Note: the PDK is modified. The flow below ran on IHP SG13G2 with a modified .lib file, in which the cells' delays, pin capacitances and power were randomly rescaled. The results are therefore not those of the original IHP SG13G2. The other PDK files (.lef, .gds, wire RC) are unchanged.

[src/rtl/tick_timer_pkg.sv]
// tick_timer_pkg: shared encodings and defaults for the tick_timer block.
package tick_timer_pkg;

    localparam int DEFAULT_WIDTH = 23;

    typedef enum logic {
        ST_RUN  = 1'b0,
        ST_DONE = 1'b1
    } state_t;

    localparam logic MODE_PERIODIC = 1'b0;
    localparam logic MODE_ONESHOT  = 1'b1;

endpackage

[src/rtl/tick_timer.sv]
// tick_timer: programmable tick generator with periodic and one-shot modes.
// A period P yields one registered tick pulse every P+1 enabled cycles.
// Optional feature macro: TICK_TIMER_TICK_COUNT_EN adds an 8-bit saturating
// tick_count output, cleared by reset and by load.
//
// state   | meaning
// --------+-----------------------------------------------------------
// ST_RUN  | counting toward period_q, busy=1, ticks on terminal count
// ST_DONE | one-shot has expired; count parked at 0, waits for load
module tick_timer
    import tick_timer_pkg::*;
#(
    parameter int WIDTH = DEFAULT_WIDTH
) (
    input  logic             clk,
    input  logic             reset,
    input  logic             enable,
    input  logic             mode,
    input  logic             load,
    input  logic [WIDTH-1:0] period,
    output logic             tick,
    output logic             busy,
`ifdef TICK_TIMER_TICK_COUNT_EN
    output logic [7:0]       tick_count,
`endif
    output logic [WIDTH-1:0] count
);

    state_t           state_q;
    logic [WIDTH-1:0] count_q;
    logic [WIDTH-1:0] count_d;
    logic [WIDTH-1:0] period_q;
    logic             tick_q;
    logic             expire;

    // Increment wraps modulo 2^WIDTH; reset leaves period_q all ones so the
    // free-running default wraps exactly at the counter width.
    assign count_d = count_q + WIDTH'(1);
    assign expire  = (state_q == ST_RUN) && enable && (count_q == period_q);

    // Timer FSM, counter and period register; load outranks terminal count.
    always_ff @(posedge clk or posedge reset) begin
        if (reset) begin
            state_q  <= ST_RUN;
            count_q  <= '0;
            period_q <= '1;
            tick_q   <= 1'b0;
        end else if (load) begin
            state_q  <= ST_RUN;
            count_q  <= '0;
            period_q <= period;
            tick_q   <= 1'b0;
        end else begin
            tick_q <= expire;
            case (state_q)
                ST_RUN: begin
                    if (expire) begin
                        count_q <= '0;
                        if (mode == MODE_ONESHOT) begin
                            state_q <= ST_DONE;
                        end
                    end else if (enable) begin
                        count_q <= count_d;
                    end
                end
                ST_DONE: begin
                    count_q <= '0;
                end
                default: begin
                    state_q <= ST_RUN;
                end
            endcase
        end
    end

`ifdef TICK_TIMER_TICK_COUNT_EN
    logic [7:0] tick_cnt_q;

    // Count expiries, sticking at 255 rather than wrapping.
    always_ff @(posedge clk or posedge reset) begin
        if (reset) begin
            tick_cnt_q <= 8'd0;
        end else if (load) begin
            tick_cnt_q <= 8'd0;
        end else if (expire && (tick_cnt_q != 8'hFF)) begin
            tick_cnt_q <= tick_cnt_q + 8'd1;
        end
    end

    assign tick_count = tick_cnt_q;
`endif

    assign tick  = tick_q;
    assign busy  = (state_q == ST_RUN);
    assign count = count_q;

endmodule

[config.mk]
export PLATFORM = ihp-sg13g2
export DESIGN_NAME = tick_timer
export DESIGN_NICKNAME = d
export VERILOG_FILES = /design/src/rtl/tick_timer_pkg.sv /design/src/rtl/tick_timer.sv
export SDC_FILE = /design/constraint.sdc
export NUM_CORES = 1
export LEC_CHECK = 0
export BUFFER_PORTS_ARGS = -buffer_cell sg13g2_buf_2
export CORE_ASPECT_RATIO = 0.6
export CORE_UTILIZATION = 59
export DETAILED_ROUTE_END_ITERATION = 8
export LIB_FILES = /design/modified/sg13g2_stdcell_typ_1p20V_25C.lib
export PLACE_DENSITY_LB_ADDON = 0.15
export SYNTH_ARGS = -nofsm -noshare
export SYNTH_HDL_FRONTEND = slang
export SYNTH_SLANG_ARGS = --single-unit
[constraint.sdc]
create_clock -name clk -period 4.79 [get_ports clk]
set_input_delay 0.479 -clock clk [delete_from_list [all_inputs] [get_ports clk]]
set_output_delay 0.479 -clock clk [all_outputs]
set_load 0.01 [all_outputs]
[ihp-sg13g2_excerpts/config.mk]
# From ihp-sg13g2/config.mk (excerpt)
# A value set with ?= is a default, which the design's own settings replace.
export DONT_USE_CELLS += \
sg13g2_lgcp_1 \
sg13g2_sighold \
sg13g2_slgcp_1 \
sg13g2_dfrbp_2
export IO_PLACER_V ?= Metal2
export IO_PLACER_H ?= Metal3
export CORE_MARGIN ?= 17.5
export PLACE_DENSITY ?= 0.65
export MIN_ROUTING_LAYER    ?= Metal2
export MAX_ROUTING_LAYER    ?= Metal5
[ihp-sg13g2_excerpts/tech.lef]
# From ihp-sg13g2/lef/sg13g2_tech.lef (excerpt)
LAYER Metal2
  TYPE ROUTING ;
  DIRECTION VERTICAL ;
  PITCH 0.48 ;
  WIDTH 0.20 ;
END Metal2
LAYER Metal3
  TYPE ROUTING ;
  DIRECTION HORIZONTAL ;
  PITCH 0.42 ;
  WIDTH 0.20 ;
END Metal3
LAYER Metal4
  TYPE ROUTING ;
  DIRECTION VERTICAL ;
  PITCH 0.48 ;
  WIDTH 0.20 ;
END Metal4
LAYER Metal5
  TYPE ROUTING ;
  DIRECTION HORIZONTAL ;
  PITCH 0.42 ;
  WIDTH 0.20 ;
END Metal5
# From ihp-sg13g2/lef/sg13g2_stdcell.lef (excerpt)
SITE CoreSite
  CLASS CORE ;
  SIZE 0.48 BY 3.78 ;
END CoreSite
[ihp-sg13g2_excerpts/setRC.tcl]
# From ihp-sg13g2/setRC.tcl (excerpt)
# Resistance in kohm and capacitance in pF, per um of wire. Final timing uses extracted values instead.
set_layer_rc -layer Metal2 -resistance 2.53519E-03 -capacitance 1.69121E-04
set_layer_rc -layer Metal3 -resistance 1.54329E-03 -capacitance 1.82832E-04
set_layer_rc -layer Metal4 -resistance 6.31424E-04 -capacitance 1.66454E-04
set_layer_rc -layer Metal5 -resistance 6.84051E-04 -capacitance 8.57431E-05
set_wire_rc -signal -resistance 2.07259E-03 -capacitance 1.73072E-04
set_wire_rc -clock -resistance 2.48603E-03 -capacitance 1.44812E-04
[ihp-sg13g2_excerpts/modified/cells.lib]
/* modified .lib: these are not the original PDK's values */
/* An excerpt, not the whole library; the values are the modified ones that the flow read. It holds,
   for a selection of cell families, the type with the most instances after synthesis of the first
   run. Some cells of the worst setup path after synthesis of the first run are included. Delay
   tables are given for some arcs of that path, cut to the rows and columns near its slews and
   loads. Of an arc's conditions, only those that set its delay on the path are kept. Further tables
   are examples, with their first few index points only. Other cells, attributes and tables are
   omitted. */
/* /design/modified/sg13g2_stdcell_typ_1p20V_25C.lib (modified) */
library (sg13g2_stdcell_typ_1p20V_25C) {
  delay_model : table_lookup;
  capacitive_load_unit (1,pf);
  leakage_power_unit : "1pW";
  time_unit : "1ns";
  voltage_unit : "1V";
  nom_voltage : 1.2;
  power_lut_template (POWER_7x7ds1) {
    variable_1 : input_transition_time;
    variable_2 : total_output_net_capacitance;
  }
  lu_table_template (TIMING_DELAY_7x7ds1) {
    variable_1 : input_net_transition;
    variable_2 : total_output_net_capacitance;
  }
  power_lut_template (passive_POWER_7x1ds1) {
    variable_1 : input_transition_time;
  }
  cell (sg13g2_a21oi_1) {
    area : 9.072;
    cell_leakage_power : 111.043;
    pin (Y) {
      direction : "output";
      function : "!((A1*A2)+B1)";
      timing () {
        related_pin : "A1";
        timing_sense : negative_unate;
        timing_type : combinational;
        cell_rise (TIMING_DELAY_7x7ds1) {
          index_1 ("0.0186, 0.0966");
          index_2 ("0.001, 0.0234");
          values ( \
            "0.0745872, 0.284138", \
            "0.11551, 0.335748" \
          );
        }
      }
    }
    pin (A1) {
      direction : "input";
      capacitance : 0.0029235;
    }
    pin (A2) {
      direction : "input";
      capacitance : 0.00295801;
    }
    pin (B1) {
      direction : "input";
      capacitance : 0.00279194;
    }
  }
  cell (sg13g2_and4_1) {
    area : 14.5152;
    cell_leakage_power : 167.1;
    pin (X) {
      direction : "output";
      function : "(A*B*C*D)";
      timing () {
        related_pin : "A";
        timing_sense : positive_unate;
        timing_type : combinational;
        cell_rise (TIMING_DELAY_7x7ds1) {
          index_1 ("0.0186, 0.0966, 0.174");
          index_2 ("0.001, 0.0234");
          values ( \
            "0.190018, 0.328405", \
            "0.240246, 0.37978", \
            "0.28127, 0.422335" \
          );
        }
      }
    }
    pin (A) {
      direction : "input";
      capacitance : 0.00172993;
    }
    pin (B) {
      direction : "input";
      capacitance : 0.00182193;
    }
    pin (C) {
      direction : "input";
      capacitance : 0.00181857;
    }
    pin (D) {
      direction : "input";
      capacitance : 0.00182438;
    }
  }
  cell (sg13g2_buf_1) {
    area : 7.2576;
    cell_leakage_power : 123.555;
    pin (X) {
      direction : "output";
      function : "A";
      timing () {
        related_pin : "A";
        timing_sense : positive_unate;
        timing_type : combinational;
        cell_rise (TIMING_DELAY_7x7ds1) {
          index_1 ("0.0186, 0.0966, 0.174");
          index_2 ("0.001, 0.0234, 0.039");
          values ( \
            "0.0685872, 0.159135, 0.21927", \
            "0.114505, 0.205935, 0.266167", \
            "0.143227, 0.235675, 0.295793" \
          );
        }
      }
    }
    pin (A) {
      direction : "input";
      capacitance : 0.00210495;
    }
  }
  cell (sg13g2_dfrbpq_1) {
    area : 48.9888;
    cell_leakage_power : 663.671;
    pin (Q) {
      direction : "output";
      function : "IQ";
      timing () {
        related_pin : "CLK";
        timing_sense : non_unate;
        timing_type : rising_edge;
        cell_rise (TIMING_DELAY_7x7ds1) {
          index_1 ("0.0186, 0.0966");
          index_2 ("0.001, 0.0234, 0.039");
          values ( \
            "0.239157, 0.338981, 0.405254", \
            "0.296641, 0.397344, 0.463795" \
          );
        }
      }
    }
    pin (CLK) {
      direction : "input";
      capacitance : 0.0025758;
      internal_power () {
        rise_power (passive_POWER_7x1ds1) {
          index_1 ("0.0186, 0.0966");
          values ( \
            "0.00839557, 0.00810198" \
          );
        }
      }
    }
    pin (D) {
      direction : "input";
      capacitance : 0.00132025;
    }
    pin (RESET_B) {
      direction : "input";
      capacitance : 0.00473059;
    }
    ff (IQ,IQN) {
      clear : "RESET_B'";
      clocked_on : "CLK";
      next_state : "D";
    }
  }
  cell (sg13g2_inv_1) {
    area : 5.4432;
    cell_leakage_power : 65.5233;
    pin (Y) {
      direction : "output";
      function : "!(A)";
      timing () {
        related_pin : "A";
        timing_sense : negative_unate;
        timing_type : combinational;
        cell_rise (TIMING_DELAY_7x7ds1) {
          index_1 ("0.0186, 0.0966");
          index_2 ("0.001, 0.0234, 0.039");
          values ( \
            "0.0222099, 0.0916887, 0.138388", \
            "0.0430201, 0.137569, 0.186129" \
          );
        }
      }
    }
    pin (A) {
      direction : "input";
      capacitance : 0.00260938;
    }
  }
  cell (sg13g2_nand4_1) {
    area : 10.8864;
    cell_leakage_power : 68.6788;
    pin (Y) {
      direction : "output";
      function : "!(A*B*C*D)";
      timing () {
        related_pin : "D";
        timing_sense : negative_unate;
        timing_type : combinational;
        cell_fall (TIMING_DELAY_7x7ds1) {
          index_1 ("0.0186, 0.0966, 0.174, 0.3294, 0.6408");
          index_2 ("0.001, 0.0234");
          values ( \
            "0.127753, 0.401771", \
            "0.167543, 0.446577", \
            "0.19481, 0.482691", \
            "0.234835, 0.545183", \
            "0.288956, 0.650461" \
          );
        }
      }
    }
    pin (A) {
      direction : "input";
      capacitance : 0.00206714;
    }
    pin (B) {
      direction : "input";
      capacitance : 0.00216744;
    }
    pin (C) {
      direction : "input";
      capacitance : 0.00218093;
    }
    pin (D) {
      direction : "input";
      capacitance : 0.00215952;
    }
  }
  cell (sg13g2_nor2_1) {
    area : 7.2576;
    cell_leakage_power : 58.0465;
    pin (Y) {
      direction : "output";
      function : "!(A+B)";
      internal_power () {
        related_pin : "B";
        rise_power (POWER_7x7ds1) {
          index_1 ("0.0186, 0.0966");
          index_2 ("0.001, 0.0234, 0.039");
          values ( \
            "0.00191086, 0.00226826, 0.00227041", \
            "0.0018395, 0.00205158, 0.00208197" \
          );
        }
      }
    }
    pin (A) {
      direction : "input";
      capacitance : 0.00291905;
    }
    pin (B) {
      direction : "input";
      capacitance : 0.0028023;
    }
  }
  cell (sg13g2_nor2_2) {
    area : 10.8864;
    pin (Y) {
      direction : "output";
      function : "!(A+B)";
      timing () {
        related_pin : "B";
        timing_sense : negative_unate;
        timing_type : combinational;
        cell_rise (TIMING_DELAY_7x7ds1) {
          index_1 ("0.0966, 0.174");
          index_2 ("0.001, 0.0234");
          values ( \
            "0.0644811, 0.166552", \
            "0.0776825, 0.202016" \
          );
        }
      }
    }
    pin (A) {
      direction : "input";
      capacitance : 0.00557119;
    }
    pin (B) {
      direction : "input";
      capacitance : 0.00538015;
    }
  }
  cell (sg13g2_nor3_2) {
    area : 16.3296;
    pin (Y) {
      direction : "output";
      function : "!(A+B+C)";
      timing () {
        related_pin : "A";
        timing_sense : negative_unate;
        timing_type : combinational;
        cell_rise (TIMING_DELAY_7x7ds1) {
          index_1 ("0.3294, 0.6408, 1.263");
          index_2 ("0.001, 0.0468, 0.078");
          values ( \
            "0.160666, 0.453504, 0.628626", \
            "0.186406, 0.535215, 0.723425", \
            "0.210702, 0.658969, 0.87287" \
          );
        }
      }
    }
    pin (A) {
      direction : "input";
      capacitance : 0.0055293;
    }
    pin (B) {
      direction : "input";
      capacitance : 0.00552173;
    }
    pin (C) {
      direction : "input";
      capacitance : 0.00534898;
    }
  }
  cell (sg13g2_o21ai_1) {
    area : 9.072;
    cell_leakage_power : 100.046;
    pin (Y) {
      direction : "output";
      function : "!((A1+A2)*B1)";
      timing () {
        related_pin : "A1";
        timing_sense : negative_unate;
        timing_type : combinational;
        cell_rise (TIMING_DELAY_7x7ds1) {
          index_1 ("0.0186, 0.0966, 0.174");
          index_2 ("0.001, 0.0234");
          values ( \
            "0.0621626, 0.207973", \
            "0.0886739, 0.23811", \
            "0.105912, 0.263901" \
          );
        }
      }
    }
    pin (A1) {
      direction : "input";
      capacitance : 0.00252866;
    }
    pin (A2) {
      direction : "input";
      capacitance : 0.00250545;
    }
    pin (B1) {
      direction : "input";
      capacitance : 0.00240722;
    }
  }
  cell (sg13g2_or3_1) {
    area : 12.7008;
    cell_leakage_power : 129.238;
    pin (X) {
      direction : "output";
      function : "(A+B+C)";
      timing () {
        related_pin : "A";
        timing_sense : positive_unate;
        timing_type : combinational;
        cell_rise (TIMING_DELAY_7x7ds1) {
          index_1 ("0.0186, 0.0966, 0.174");
          index_2 ("0.001, 0.0234, 0.039");
          values ( \
            "0.065202, 0.133519, 0.177666", \
            "0.106496, 0.175212, 0.219318", \
            "0.134571, 0.20439, 0.248458" \
          );
        }
      }
    }
    pin (A) {
      direction : "input";
      capacitance : 0.00215321;
    }
    pin (B) {
      direction : "input";
      capacitance : 0.00209793;
    }
    pin (C) {
      direction : "input";
      capacitance : 0.00199456;
    }
  }
  cell (sg13g2_xnor2_1) {
    area : 14.5152;
    cell_leakage_power : 257.092;
    pin (Y) {
      direction : "output";
      function : "!(A^B)";
      internal_power () {
        related_pin : "B";
        rise_power (POWER_7x7ds1) {
          index_1 ("0.0186, 0.0966, 0.174");
          index_2 ("0.001, 0.0234");
          values ( \
            "0.00914786, 0.00910984", \
            "0.00876009, 0.00894139", \
            "0.00876651, 0.00895742" \
          );
        }
      }
    }
    pin (A) {
      direction : "input";
      capacitance : 0.00556557;
    }
    pin (B) {
      direction : "input";
      capacitance : 0.00503743;
    }
  }
  cell (sg13g2_xor2_1) {
    area : 14.5152;
    pin (X) {
      direction : "output";
      function : "(A^B)";
      timing () {
        related_pin : "B";
        timing_sense : positive_unate;
        timing_type : combinational;
        when : "!A";
        cell_fall (TIMING_DELAY_7x7ds1) {
          index_1 ("0.174, 0.3294");
          index_2 ("0.001, 0.0234");
          values ( \
            "0.222833, 0.329588", \
            "0.273157, 0.385122" \
          );
        }
      }
    }
    pin (A) {
      direction : "input";
      capacitance : 0.00568782;
    }
    pin (B) {
      direction : "input";
      capacitance : 0.00508425;
    }
  }
}
# results with the modified .lib
# Cells and area after synthesis of the first run, for the excerpt's cell types
[synth_cell_usage] cell_type="nor2_1" count=49 total_area_um2=355.6
[synth_cell_usage] cell_type="dfrbpq_1" count=48 total_area_um2=2351.5
[synth_cell_usage] cell_type="xnor2_1" count=32 total_area_um2=464.5
[synth_cell_usage] cell_type="a21oi_1" count=24 total_area_um2=217.7
[synth_cell_usage] cell_type="xor2_1" count=14 total_area_um2=203.2
[synth_cell_usage] cell_type="nand4_1" count=8 total_area_um2=87.1
[synth_cell_usage] cell_type="inv_1" count=6 total_area_um2=32.7
[synth_cell_usage] cell_type="buf_1" count=5 total_area_um2=36.3
[synth_cell_usage] cell_type="and4_1" count=2 total_area_um2=29.0
[synth_cell_usage] cell_type="nor2_2" count=2 total_area_um2=21.8
[synth_cell_usage] cell_type="nor3_2" count=1 total_area_um2=16.3
[synth_cell_usage] cell_type="or3_1" count=1 total_area_um2=12.7
[synth_cell_usage] cell_type="o21ai_1" count=1 total_area_um2=9.1
[synth_cell_usage] cell_type="types not in the excerpt (8)" count=34 total_area_um2=317.5
[synth_cell_usage] cell_type="total" count=227 total_area_um2=4155.0

# Cell delays on the worst setup path before layout of the first run
# OpenSTA, ideal clock, no wires.
[synth_launch] kind="input -> register" port_arrival_ns=0.4790
[synth_arcs] cell_type="nand4_1" pins="D to Y" edge_in_out="rise to fall" input_slew_ns=0.0000 load_pF=0.0156 arc_delay_ns=0.2960 out_arrival_ns=0.7750
[synth_arcs] cell_type="nor3_2" pins="A to Y" edge_in_out="fall to rise" input_slew_ns=0.3361 load_pF=0.0185 arc_delay_ns=0.2734 out_arrival_ns=1.0484
[synth_arcs] cell_type="nand4_1" pins="D to Y" edge_in_out="rise to fall" input_slew_ns=0.2144 load_pF=0.0050 arc_delay_ns=0.2577 out_arrival_ns=1.3061
[synth_arcs] cell_type="xor2_1" pins="B to X" edge_in_out="fall to fall" input_slew_ns=0.1786 load_pF=0.0052 arc_delay_ns=0.2446 out_arrival_ns=1.5507
[synth_arcs] cell_type="nor2_2" pins="B to Y" edge_in_out="fall to rise" input_slew_ns=0.1305 load_pF=0.0013 arc_delay_ns=0.0718 out_arrival_ns=1.6225
[synth_path_end] arrival_ns=1.6225 required_time_ns=4.5953 slack_ns=2.9728

# results with the modified .lib
==> summary.txt, run 1 <==
CTS
  – Clk sinks: 48
  – CTS clk-pin slew, worst paths: 0.07 ns
  – Post-CTS Setup Bufs: 0
  – Worst skew pair latency: around 0.33 ns
  – Total CTS buffers: 9
  – CTS tree: done
  – Cts hold-fix bufs: 0
  – Root Driver: buf_4
  – H-tree depth: 3
  – Post-CTS Resized: 0
  – Clk buf depth: 2

Timing
  – Fmax: 430.8 MHz
  – Setup TNS: 0 ns
  – Setup violations, final: 0
  – Slew @ Worst Pin: 0.5973 ns
  – RSZ-0062 raised after global routing: no
  – Max-fanout violation count: 0
  – Clk_skew: 0.01148 ns
  – Setup WS post-layout: 2.469 ns
  – Final slew viol count: 0
  – Hold Slack: approximately 0.35 ns
  – Crit path time final: 2.321 ns
  – Hold Fails Final Rpt: 0
  – Final Cycle Share: 0.4846
  – Max-slew headroom: 0.7618

Synth
  – Cell Area, Synth: between 0.004 and 0.005 mm2
  – Synth Register Bits: 48
  – Syn Nets: 255
  – Yosys warns: 1
  – Post-synthesis sequential area ratio: 0.5659
  – Mean post-synth cell area: 18.30 um2
  – Cell count after synthesis: 227
  – Count of different cell masters after synthesis: 21

Routing
  – Routed len/inst: between 20 and 30 um
  – TritonRoute pass-1 iters: 4
  – Number of DRC markers in iteration 0: 76
  – Vias: 1730
  – Vias per cell: 5.864
  – DRC viols: 0
  – Antenna-violating nets left: 0
  – Total wire length: 7.515 mm

Final layout
  – Commonest non-fill, non-tap cell in the layout: buf_2
  – Ant diodes: 0
  – Synthesis-to-finish area growth: 15.37%
  – Final Cell Area: between 0.004 and 0.005 mm2
  – Layout cell share with drive strength beyond 1: 0.2203
  – Final nets: 325
  – Multi-input logic area: around 0.0017 mm2
  – Register area: 0.002351 mm2
  – Commonest non-fill, non-tap cells in the layout: 52 x buf_2, 49 x nor2_1, 48 x dfrbpq_1
  – FILL cells: just under 300

Setup path
  – Worst reg-to-reg path cell count: 7
  – Crit end category: flop
  – CP Launch Type: flop
  – Critical path peak fanout: 8
  – CP Class: flop to flop
  – CP Data Required Time: 4.92 ns
  – Worst Path Arrival: 2.45 ns

Global route
  – Total gr overflow: 0
  – Largest net degree at the start of global routing: 9
  – Vias in the first global route: 1870
  – Tot GR Track Use: 0.07591
  – Initial antenna violation count: 0
  – First-pass GRT wire length: roughly 12 mm

Min path
  – Hold path depth: 2
  – Hold Path Class: input port to flop

Pwr
  – Clk pwr share: 0.265
  – Max VDD drop: 1.697 mV
  – Total power: roughly 650 uW
  – Seq pwr share: 0.664
  – Internal power: 536.1 uW
  – Combinational share of power: 0.071
  – Power Density: 134.6 mW/mm2
  – P_sw: 109.0 uW
  – Leak: about 120 nW
  – Switching share of total power: 0.1689

Placed design
  – Post-place instance area: 0.004663 mm2
  – Detailed Place HPWL: 5.966 mm
  – GP Congestion: 0.4945
  – Place WS: between 2 and 3 ns
  – IO buf count: 52

Floorplan
  – Starting density of the core: 0.6361
  – Core area: 0.006532 mm2
  – Tap Count: 0
  – Io pins: 53
  – Die width: 143.3 um
  – Die Span Y: 100.0 um
  – Row cnt: 16
  – Die area: 0.01433 mm2

Status
  – Outcome: complete, no violations

Flow run
  – Max-cap violations: 0
==> through the flow <==
stage / instances / util
2_1_floorplan: 227 / -
3_3_place_gp: 286 / 0.7139
3_5_place_dp: 286 / 0.7139
4_1_cts: 295 / 0.7339
5_1_grt: 295 / 0.7339
6_report: 295 / 0.7339
==> cells by family after synthesis <==
family | share of synthesized area
buffers and inverters | 0.02882
DFF | 0.5659
and+or+nand+nor | 0.1900
AOI/OAI and AO/OA | 0.05459
xor gates and xnor gates | 0.1607
==> state kept, by name, summed over array words and instances (netlist names) <==
name      count
period_q     23
state_q       1
count        23
tick          1
==> synth_stat cells <==
cell,number,area (um2)
nor2_1,49,355.6
nand3_1,7,63.50
nor2_2,2,21.77
xor2_1,14,203.2
nor4_1,9,97.98
or3_1,1,12.70
and4_1,2,29.03
nor3_2,1,16.33
buf_1,5,36.29
inv_1,6,32.66
dfrbpq_1,48,2351
nor3_1,3,27.22
buf_2,4,36.29
nand2b_1,1,9.072
buf_4,1,14.52
xnor2_1,32,464.5
a21oi_1,24,217.7
or2_2,1,10.89
o21ai_1,1,9.072
nand2_1,8,58.06
nand4_1,8,87.09
==> per-layer routing <==
| metal | up-vias | wire (um) | GRT usage |
|---|---|---|---|
| Metal1 | 930 | - | - |
| Metal4 | 0 | 112 | 0.003690 |
| Metal5 | - | 0 | 0 |
| Metal3 | 18 | 3628 | 0.1299 |
| Metal2 | 782 | 3775 | 0.1761 |
==> worst paths after layout <==
path	from	slack, ns	to
min reg2reg	period_q[22]	0.49	period_q[22]
max	count[8]	2.47	count[9]
min in group asynchronous	reset	0.49	count[11]
max reg2reg	count[8]	2.47	count[9]
max in group asynchronous	reset	3.29	period_q[3]
min	period[7]	0.35	period_q[7]
==> power by group through the flow <==
stage / clock network [mW] / logic [mW] / registers, mW
floorplan: 0 / 0.0257 / 0.432
global placement: 0 / 0.0457 / 0.435
detailed placement: 0 / 0.0460 / 0.435
CTS: 0.173 / 0.0464 / 0.428
global route: 0.185 / 0.0515 / 0.429
finish: 0.171 / 0.0461 / 0.428
==> area by class of cell <==
type | count | area share
inverters | 6 | 0.006813
multi-input cells | 163 | 0.3512
repair buffers | 69 | 0.1241
flip-flops and latches | 48 | 0.4905
clock buffers | 9 | 0.02725
==> critical path, cell delays in order (launching register included) <==
cell and delay, ns:
dfrbpq_1 0.39, xnor2_1 0.23, nor4_1 0.25, nand4_1 0.32
o21ai_1 0.26, buf_1 0.27, buf_1 0.31, nor2_1 0.11
Note: power is estimated with default switching activity, not from simulation.
==> inputs of run 2 (changes only) <==
--- a/config.mk
+++ b/config.mk
@@ -7,7 +7,7 @@
 export LEC_CHECK = 0
 export BUFFER_PORTS_ARGS = -buffer_cell sg13g2_buf_2
 export CORE_ASPECT_RATIO = 0.6
-export CORE_UTILIZATION = 59
+export CORE_UTILIZATION = 54
 export DETAILED_ROUTE_END_ITERATION = 8
 export LIB_FILES = /design/modified/sg13g2_stdcell_typ_1p20V_25C.lib
 export PLACE_DENSITY_LB_ADDON = 0.15
==> constraint.sdc (replaced) <==
create_clock -name clk -period 2.3 [get_ports clk]
set_input_delay 0.23 -clock clk [delete_from_list [all_inputs] [get_ports clk]]
set_output_delay 0.23 -clock clk [all_outputs]
set_load 0.01 [all_outputs]
# results with the modified .lib
==> run 2 against run 1 <==
Design area grew 0.87%. Critical path type unchanged. Worst hold slack got worse by 0.25 ns. Power rose by 110%. First-iteration DRC count down 12%. Fmax rose by 8.9%. Die area grew 6.5%. Combinational power up 110%. Register-to-register slack lost 2.3 ns. Critical endpoint is now count[18]. Flip-flop and latch count is the same. Sequential power is 110% higher. Worst setup slack worse by 2.3 ns. Non-clock buffer count increased by 5.
==> summary.txt, run 2 (same netlist as run 1, synthesis figures left out) <==
Pwr
  – Switching share of total power: 0.1703 (+0.001371)
  – Clk pwr share: 0.265 (about the same)
  – Leak: 149.9 nW (+22%)
  – Max VDD drop: 3.988 mV (+130%)
  – Seq pwr share: 0.661 (-0.003)
  – P_sw: 229.5 uW (+110%)
  – Power Density: 278.7 mW/mm2 (+110%)
  – Internal power: 1.118 mW (+110%)
  – Combinational share of power: 0.074 (+0.003)

Floorplan
  – Row cnt: 17 (+1)
  – Die area: 0.01526 mm2 (+6.5%)
  – Io pins: 53 (unchanged)
  – Starting density of the core: 0.5732 (-0.06289)
  – Tap Count: 0 (unchanged)
  – Die width: 148.2 um (+3.4%)
  – Die Span Y: 102.9 um (+2.9%)
  – Core area: 0.007249 mm2 (+11%)

Routing
  – Routed len/inst: 24.99 um (-1.9%)
  – Metal3 wire len: 3.658 mm (+0.83%)
  – Vias: 1730 (unchanged)
  – DRT Metal2 WL: 3.796 mm (+0.56%)
  – DRC viols: 0 (unchanged)
  – Metal4 wire length: 42 um (-63%)
  – Total wire length: 7.496 mm (-0.25%)
  – TritonRoute pass-1 iters: 4 (unchanged)
  – Number of DRC markers in iteration 0: 67 (-12%)
  – Vias per cell: 5.767 (-1.7%)
  – Antenna-violating nets left: 0 (unchanged)

Setup path
  – Reg-to-Reg Start: count[9]
  – Critical path peak fanout: 7 (-1)
  – Worst Path Arrival: 2.27 ns (-0.18 ns)
  – CP Data Required Time: 2.44 ns (-2.48 ns)
  – CP Launch Type: flop
  – Worst reg-to-reg path cell count: 6 (-1)
  – CP Class: flop to flop
  – R2R setup slack: 0.17 ns (-2.30 ns)
  – Crit end category: flop
  – Crit Reg-Reg Endpoint: count[18]

Placed design
  – Detailed Place HPWL: 6.077 mm (+1.9%)
  – Inst Count DP: 291 (+1.7%)
  – IO buf count: 52 (unchanged)
  – GP Congestion: 0.4970 (+0.51%)
  – Post-place instance area: 0.004705 mm2 (+0.89%)

Global route
  – Total gr overflow: 0 (unchanged)
  – Tot GR Track Use: 0.07145 (-0.004465)
  – Vias in the first global route: 1892 (+1.2%)
  – Largest net degree at the start of global routing: 9 (unchanged)
  – First-pass GRT wire length: 12.08 mm (+2.1%)
  – Initial antenna violation count: 0 (unchanged)

Final layout
  – Final nets: 330 (+1.5%)
  – Final Cell Area: 0.004835 mm2 (+0.87%)
  – Commonest non-fill, non-tap cell in the layout: buf_2
  – Post-Route Utilization: 0.6671 (-0.06681)
  – FILL cells: 378 (+30%)
  – Synthesis-to-finish area growth: 16.38%
  – Ant diodes: 0 (unchanged)
  – Commonest non-fill, non-tap cells in the layout: 55 x buf_2, 49 x nor2_1, 48 x dfrbpq_1
  – Non-filler cells, final: 300 (+1.7%)
  – Layout cell share with drive strength beyond 1: 0.2267 (+0.006328)

Timing
  – Final slew viol count: 0 (unchanged)
  – Max-slew headroom: 0.8145 (+0.05268)
  – Max-fanout violation count: 0 (unchanged)
  – Clk_skew: 0.01116 ns (-0.0003154 ns)
  – Slew @ Worst Pin: 0.4652 ns (-0.1321 ns)
  – Fmax: 469.0 MHz (+8.9%)
  – Setup violations, final: 0 (unchanged)
  – Final Cycle Share: 0.9271 (+0.4425)
  – Hold Fails Final Rpt: 0 (unchanged)
  – Setup TNS: 0 ns (unchanged)
  – Crit path time final: 2.132 ns (-0.1889 ns)
  – RSZ-0062 raised after global routing: no

CTS
  – Root Driver: buf_4
  – Post-CTS Resized: 0 (unchanged)
  – CTS clk-pin slew, worst paths: 0.06 ns (about the same)
  – H-tree depth: 3 (unchanged)
  – Worst skew pair latency: 0.33 ns (about the same)
  – Total CTS buffers: 9 (unchanged)
  – Cts hold-fix bufs: 0 (unchanged)
  – Post-CTS Setup Bufs: 0 (unchanged)
  – Clk sinks: 48 (unchanged)
  – CTS tree: done
  – Clk buf depth: 2 (unchanged)

Min path
  – Hold path depth: 2 (unchanged)
  – Hold_sp: period[16]
  – Hold Path Class: input port to flop
  – Worst Hold Path EP: period_q[16]

Status
  – Outcome: complete, no violations

Flow run
  – Max-cap violations: 0 (unchanged)
## run 2: metal layers
metal   GRT usage  share of wire  vias up
Metal5          0              0        -
Metal3     0.1224           0.49       14
Metal2     0.1682           0.51      774
Metal1          -              -      942
Metal4          0         0.0056        0
## run 2: how the worst max path moves through the flow
stage               slack [ns]   endpoint  cells after the start       from
global placement          0.30  count[18]                      6  count[10]
finish                    0.17  count[18]                      6   count[9]
global route              0.02  count[22]                      5   count[9]
floorplan                 0.51  count[22]                      6   count[9]
CTS                       0.21  count[18]                      6   count[9]
detailed placement        0.24  count[18]                      6   count[9]
## run 2: per-stage QoR
| step | setup slack [ns] | total power [mW] | hold slack, ns |
|---|---|---|---|
| floorplan | 0.5137 | 0.9538 | 0.3555 |
| global placement | 0.2961 | 1.004 | 0.4439 |
| detailed placement | 0.2360 | 1.005 | 0.4464 |
| CTS | 0.2070 | 1.357 | 0.08524 |
| global route | 0.01951 | 1.395 | 0.06449 |
| finish | 0.1676 | 1.347 | 0.1011 |
## run 2: layout make-up
cell class / count / area, um2 / area share
Multi-Input combinational cell: 163 / 1684 / 0.3482
Inverter: 6 / 32.66 / 0.006754
Timing Repair Buffer: 74 / 636.9 / 0.1317
Sequential cell: 48 / 2351 / 0.4863
Clock buffer: 9 / 130.6 / 0.02702
## run 2: critical path, cell delays in order (launching register included)
cell and delay, ns:
dfrbpq_1 0.39, and4_1 0.39, nand4_1 0.47, buf_1 0.25, nor3_1 0.16, xnor2_1 0.21, nor2_1 0.07
## run 2: power by group through the flow
stage	Clock [mW]	Sequential [mW]	Combinational, mW
after floorplan	0	0.900	0.0535
after global placement	0	0.905	0.0990
after detailed placement	0	0.905	0.0997
after CTS	0.366	0.891	0.100
after global routing	0.391	0.893	0.111
final	0.357	0.891	0.0991
==> inputs of run 3 (changes only) <==
--- a/config.mk
+++ b/config.mk
@@ -6,8 +6,11 @@
 export NUM_CORES = 1
 export LEC_CHECK = 0
 export BUFFER_PORTS_ARGS = -buffer_cell sg13g2_buf_2
+export CAP_MARGIN = 20
 export CORE_ASPECT_RATIO = 0.6
+export CORE_MARGIN = 25
 export CORE_UTILIZATION = 54
+export CTS_BUF_LIST = sg13g2_buf_8 sg13g2_buf_16
 export DETAILED_ROUTE_END_ITERATION = 8
 export LIB_FILES = /design/modified/sg13g2_stdcell_typ_1p20V_25C.lib
 export PLACE_DENSITY_LB_ADDON = 0.15
# results with the modified .lib
==> run 3 against run 2 <==
Register-to-register slack better by 0.04 ns. Fmax grew 2.0%. Cell count is 0.67% higher. Critical path type unchanged.
==> summary.txt, run 3 (same netlist as run 1, synthesis figures left out) <==
Setup path
  – Worst Path Arrival: 2.15 ns (-0.12 ns)
  – Reg-to-Reg Start: count[3]
  – CP Class: flop to flop
  – Crit end category: flop
  – CP Launch Type: flop
  – CP Data Required Time: 2.36 ns (-0.08 ns)
  – Critical path peak fanout: 8 (+1)
  – Crit Reg-Reg Endpoint: count[5]
  – R2R setup slack: 0.21 ns (+0.04 ns)
  – Worst reg-to-reg path cell count: 6 (unchanged)

Global route
  – Vias in the first global route: 1907 (+0.79%)
  – Total gr overflow: 0 (unchanged)
  – Largest net degree at the start of global routing: 9 (unchanged)
  – Initial antenna violation count: 0 (unchanged)
  – Tot GR Track Use: 0.06172 (-0.009725)
  – First-pass GRT wire length: 12.86 mm (+6.4%)

Placed design
  – Detailed Place HPWL: 6.592 mm (+8.5%)
  – GP Congestion: 0.5098 (+2.6%)
  – IO buf count: 52 (unchanged)

CTS
  – Clk buf depth: 2 (unchanged)
  – Worst skew pair latency: 0.25 ns (-0.08 ns)
  – Clk sinks: 48 (unchanged)
  – CTS tree: done
  – H-tree depth: 3 (unchanged)
  – Post-CTS Resized: 0 (unchanged)
  – CTS clk-pin slew, worst paths: 0.04 ns (-0.02 ns)
  – Root Driver: buf_8
  – Total CTS buffers: 9 (unchanged)

Final layout
  – Final nets: 332 (+0.61%)
  – Commonest non-fill, non-tap cell in the layout: buf_2
  – Commonest non-fill, non-tap cells in the layout: 54 x buf_2, 49 x nor2_1, 48 x dfrbpq_1
  – Synthesis-to-finish area growth: 18.65%
  – Ant diodes: 0 (unchanged)
  – Layout cell share with drive strength beyond 1: 0.2219 (-0.004812)
  – Post-Route Utilization: 0.6801 (+0.01302)

Timing
  – Crit path time final: 2.090 ns (-0.04216 ns)
  – RSZ-0062 raised after global routing: no
  – Final slew viol count: 0 (unchanged)
  – Final Cycle Share: 0.9088 (-0.01833)
  – Slew @ Worst Pin: 0.3370 ns (-0.1282 ns)
  – Setup TNS: 0 ns (unchanged)
  – Max-fanout violation count: 0 (unchanged)
  – Fmax: 478.4 MHz (+2.0%)
  – Clk_skew: 0.002982 ns (-0.008179 ns)
  – Max-slew headroom: 0.8656 (+0.05113)
  – Hold Fails Final Rpt: 0 (unchanged)
  – Setup violations, final: 0 (unchanged)

Floorplan
  – Die Span Y: 117.9 um (+15%)
  – Die area: 0.01925 mm2 (+26%)
  – Io pins: 53 (unchanged)
  – Starting density of the core: 0.5732 (unchanged)
  – Core area: 0.007249 mm2 (unchanged)
  – Tap Count: 0 (unchanged)
  – Die width: 163.2 um (+10%)
  – Row cnt: 17 (unchanged)

Flow run
  – Max-cap violations: 0 (unchanged)

Routing
  – TritonRoute pass-1 iters: 4 (unchanged)
  – Vias per cell: 5.964 (+3.4%)
  – Metal3 wire len: 4.071 mm (+11%)
  – DRC viols: 0 (unchanged)
  – Vias: 1801 (+4.1%)
  – Number of DRC markers in iteration 0: 91 (+36%)
  – Total wire length: 8.285 mm (+11%)
  – Antenna-violating nets left: 0 (unchanged)
  – DRT Metal2 WL: 4.101 mm (+8.0%)
  – Routed len/inst: 27.43 um (+9.8%)
  – Metal4 wire length: 112 um (+170%)

Min path
  – Hold Path Class: input port to flop
  – Hold path depth: 2 (unchanged)
  – Hold_sp: period[15]
  – Worst Hold Path EP: period_q[15]

Pwr
  – Switching share of total power: 0.1633 (-0.007025)
  – Internal power: 1.318 mW (+18%)
  – Power Density: 319.5 mW/mm2 (+15%)
  – Clk pwr share: 0.368 (+0.103)
  – Max VDD drop: 4.691 mV (+18%)
  – P_sw: 257.1 uW (+12%)
  – Seq pwr share: 0.568 (-0.093)
  – Leak: 153.0 nW (+2.1%)
  – Combinational share of power: 0.063 (-0.011)

Status
  – Outcome: complete, no violations
run 3: changes by cell type in the layout (fill, tap and decap cells not counted), sizes merged:
cell / delta
buf: +2
run 3: per-layer routing:
metal,vias to the layer above,track usage,part of all wire
Metal1,948,-,-
Metal3,23,0.1051,0.49
Metal4,0,0,0.014
Metal2,830,0.1460,0.49
Metal5,-,0,0
run 3: area by class of cell:
type                       instances  area, um2
sequential                        48       2351
fill                             346       2319
multi-input combinational        163       1684
timing repair buffer              76      649.6
clock buffer                       9      212.3
inverter                           6      32.66
run 3: critical path, cell delays in order (launching register included):
cell      delay (ns)
dfrbpq_1        0.37
xnor2_1         0.27
nor4_1          0.23
nand4_1         0.39
o21ai_1         0.23
buf_1           0.29
nor2_1          0.10
run 3: how the worst max path moves through the flow:
stage / slack [ns] / start / end / cells after the start
6_report: 0.21 / count[3] / count[5] / 6
5_1_grt: 0.009 / count[16] / count[5] / 6
3_3_place_gp: 0.26 / count[3] / count[6] / 6
3_5_place_dp: 0.19 / count[9] / count[18] / 6
2_1_floorplan: 0.51 / count[9] / count[22] / 6
4_1_cts: 0.17 / count[9] / count[18] / 6
run 3: power groups by stage:
stage,Sequential [mW],Clock (mW),Combinational [mW]
after floorplan,0.900,0,0.0535
after detailed placement,0.906,0,0.0993
after CTS,0.896,0.588,0.100
after global routing,0.899,0.615,0.112
after global placement,0.905,0,0.0988
final,0.895,0.580,0.0997
run 3: timing repair:
| action | in CTS | in global routing |
|---|---|---|
| hold buffers | 0 | 0 |
| endpoints found under the setup margin | 0 | 4 |
| setup buffers | 0 | 2 |
run 3: per-stage QoR:
step / instance area (um2) / instances / worst slack, ns / total power, mW / hold slack [ns]
detailed placement: 4701 / 291 / 0.1944 / 1.005 / 0.4475
finish: 4930 / 302 / 0.2098 / 1.575 / 0.1870
global placement: 4701 / 291 / 0.2593 / 1.004 / 0.4443
floorplan: 4155 / 227 / 0.5137 / 0.9538 / 0.3555
global route: 4930 / 302 / 0.009162 / 1.626 / 0.1644
CTS: 4913 / 300 / 0.1741 / 1.585 / 0.1741
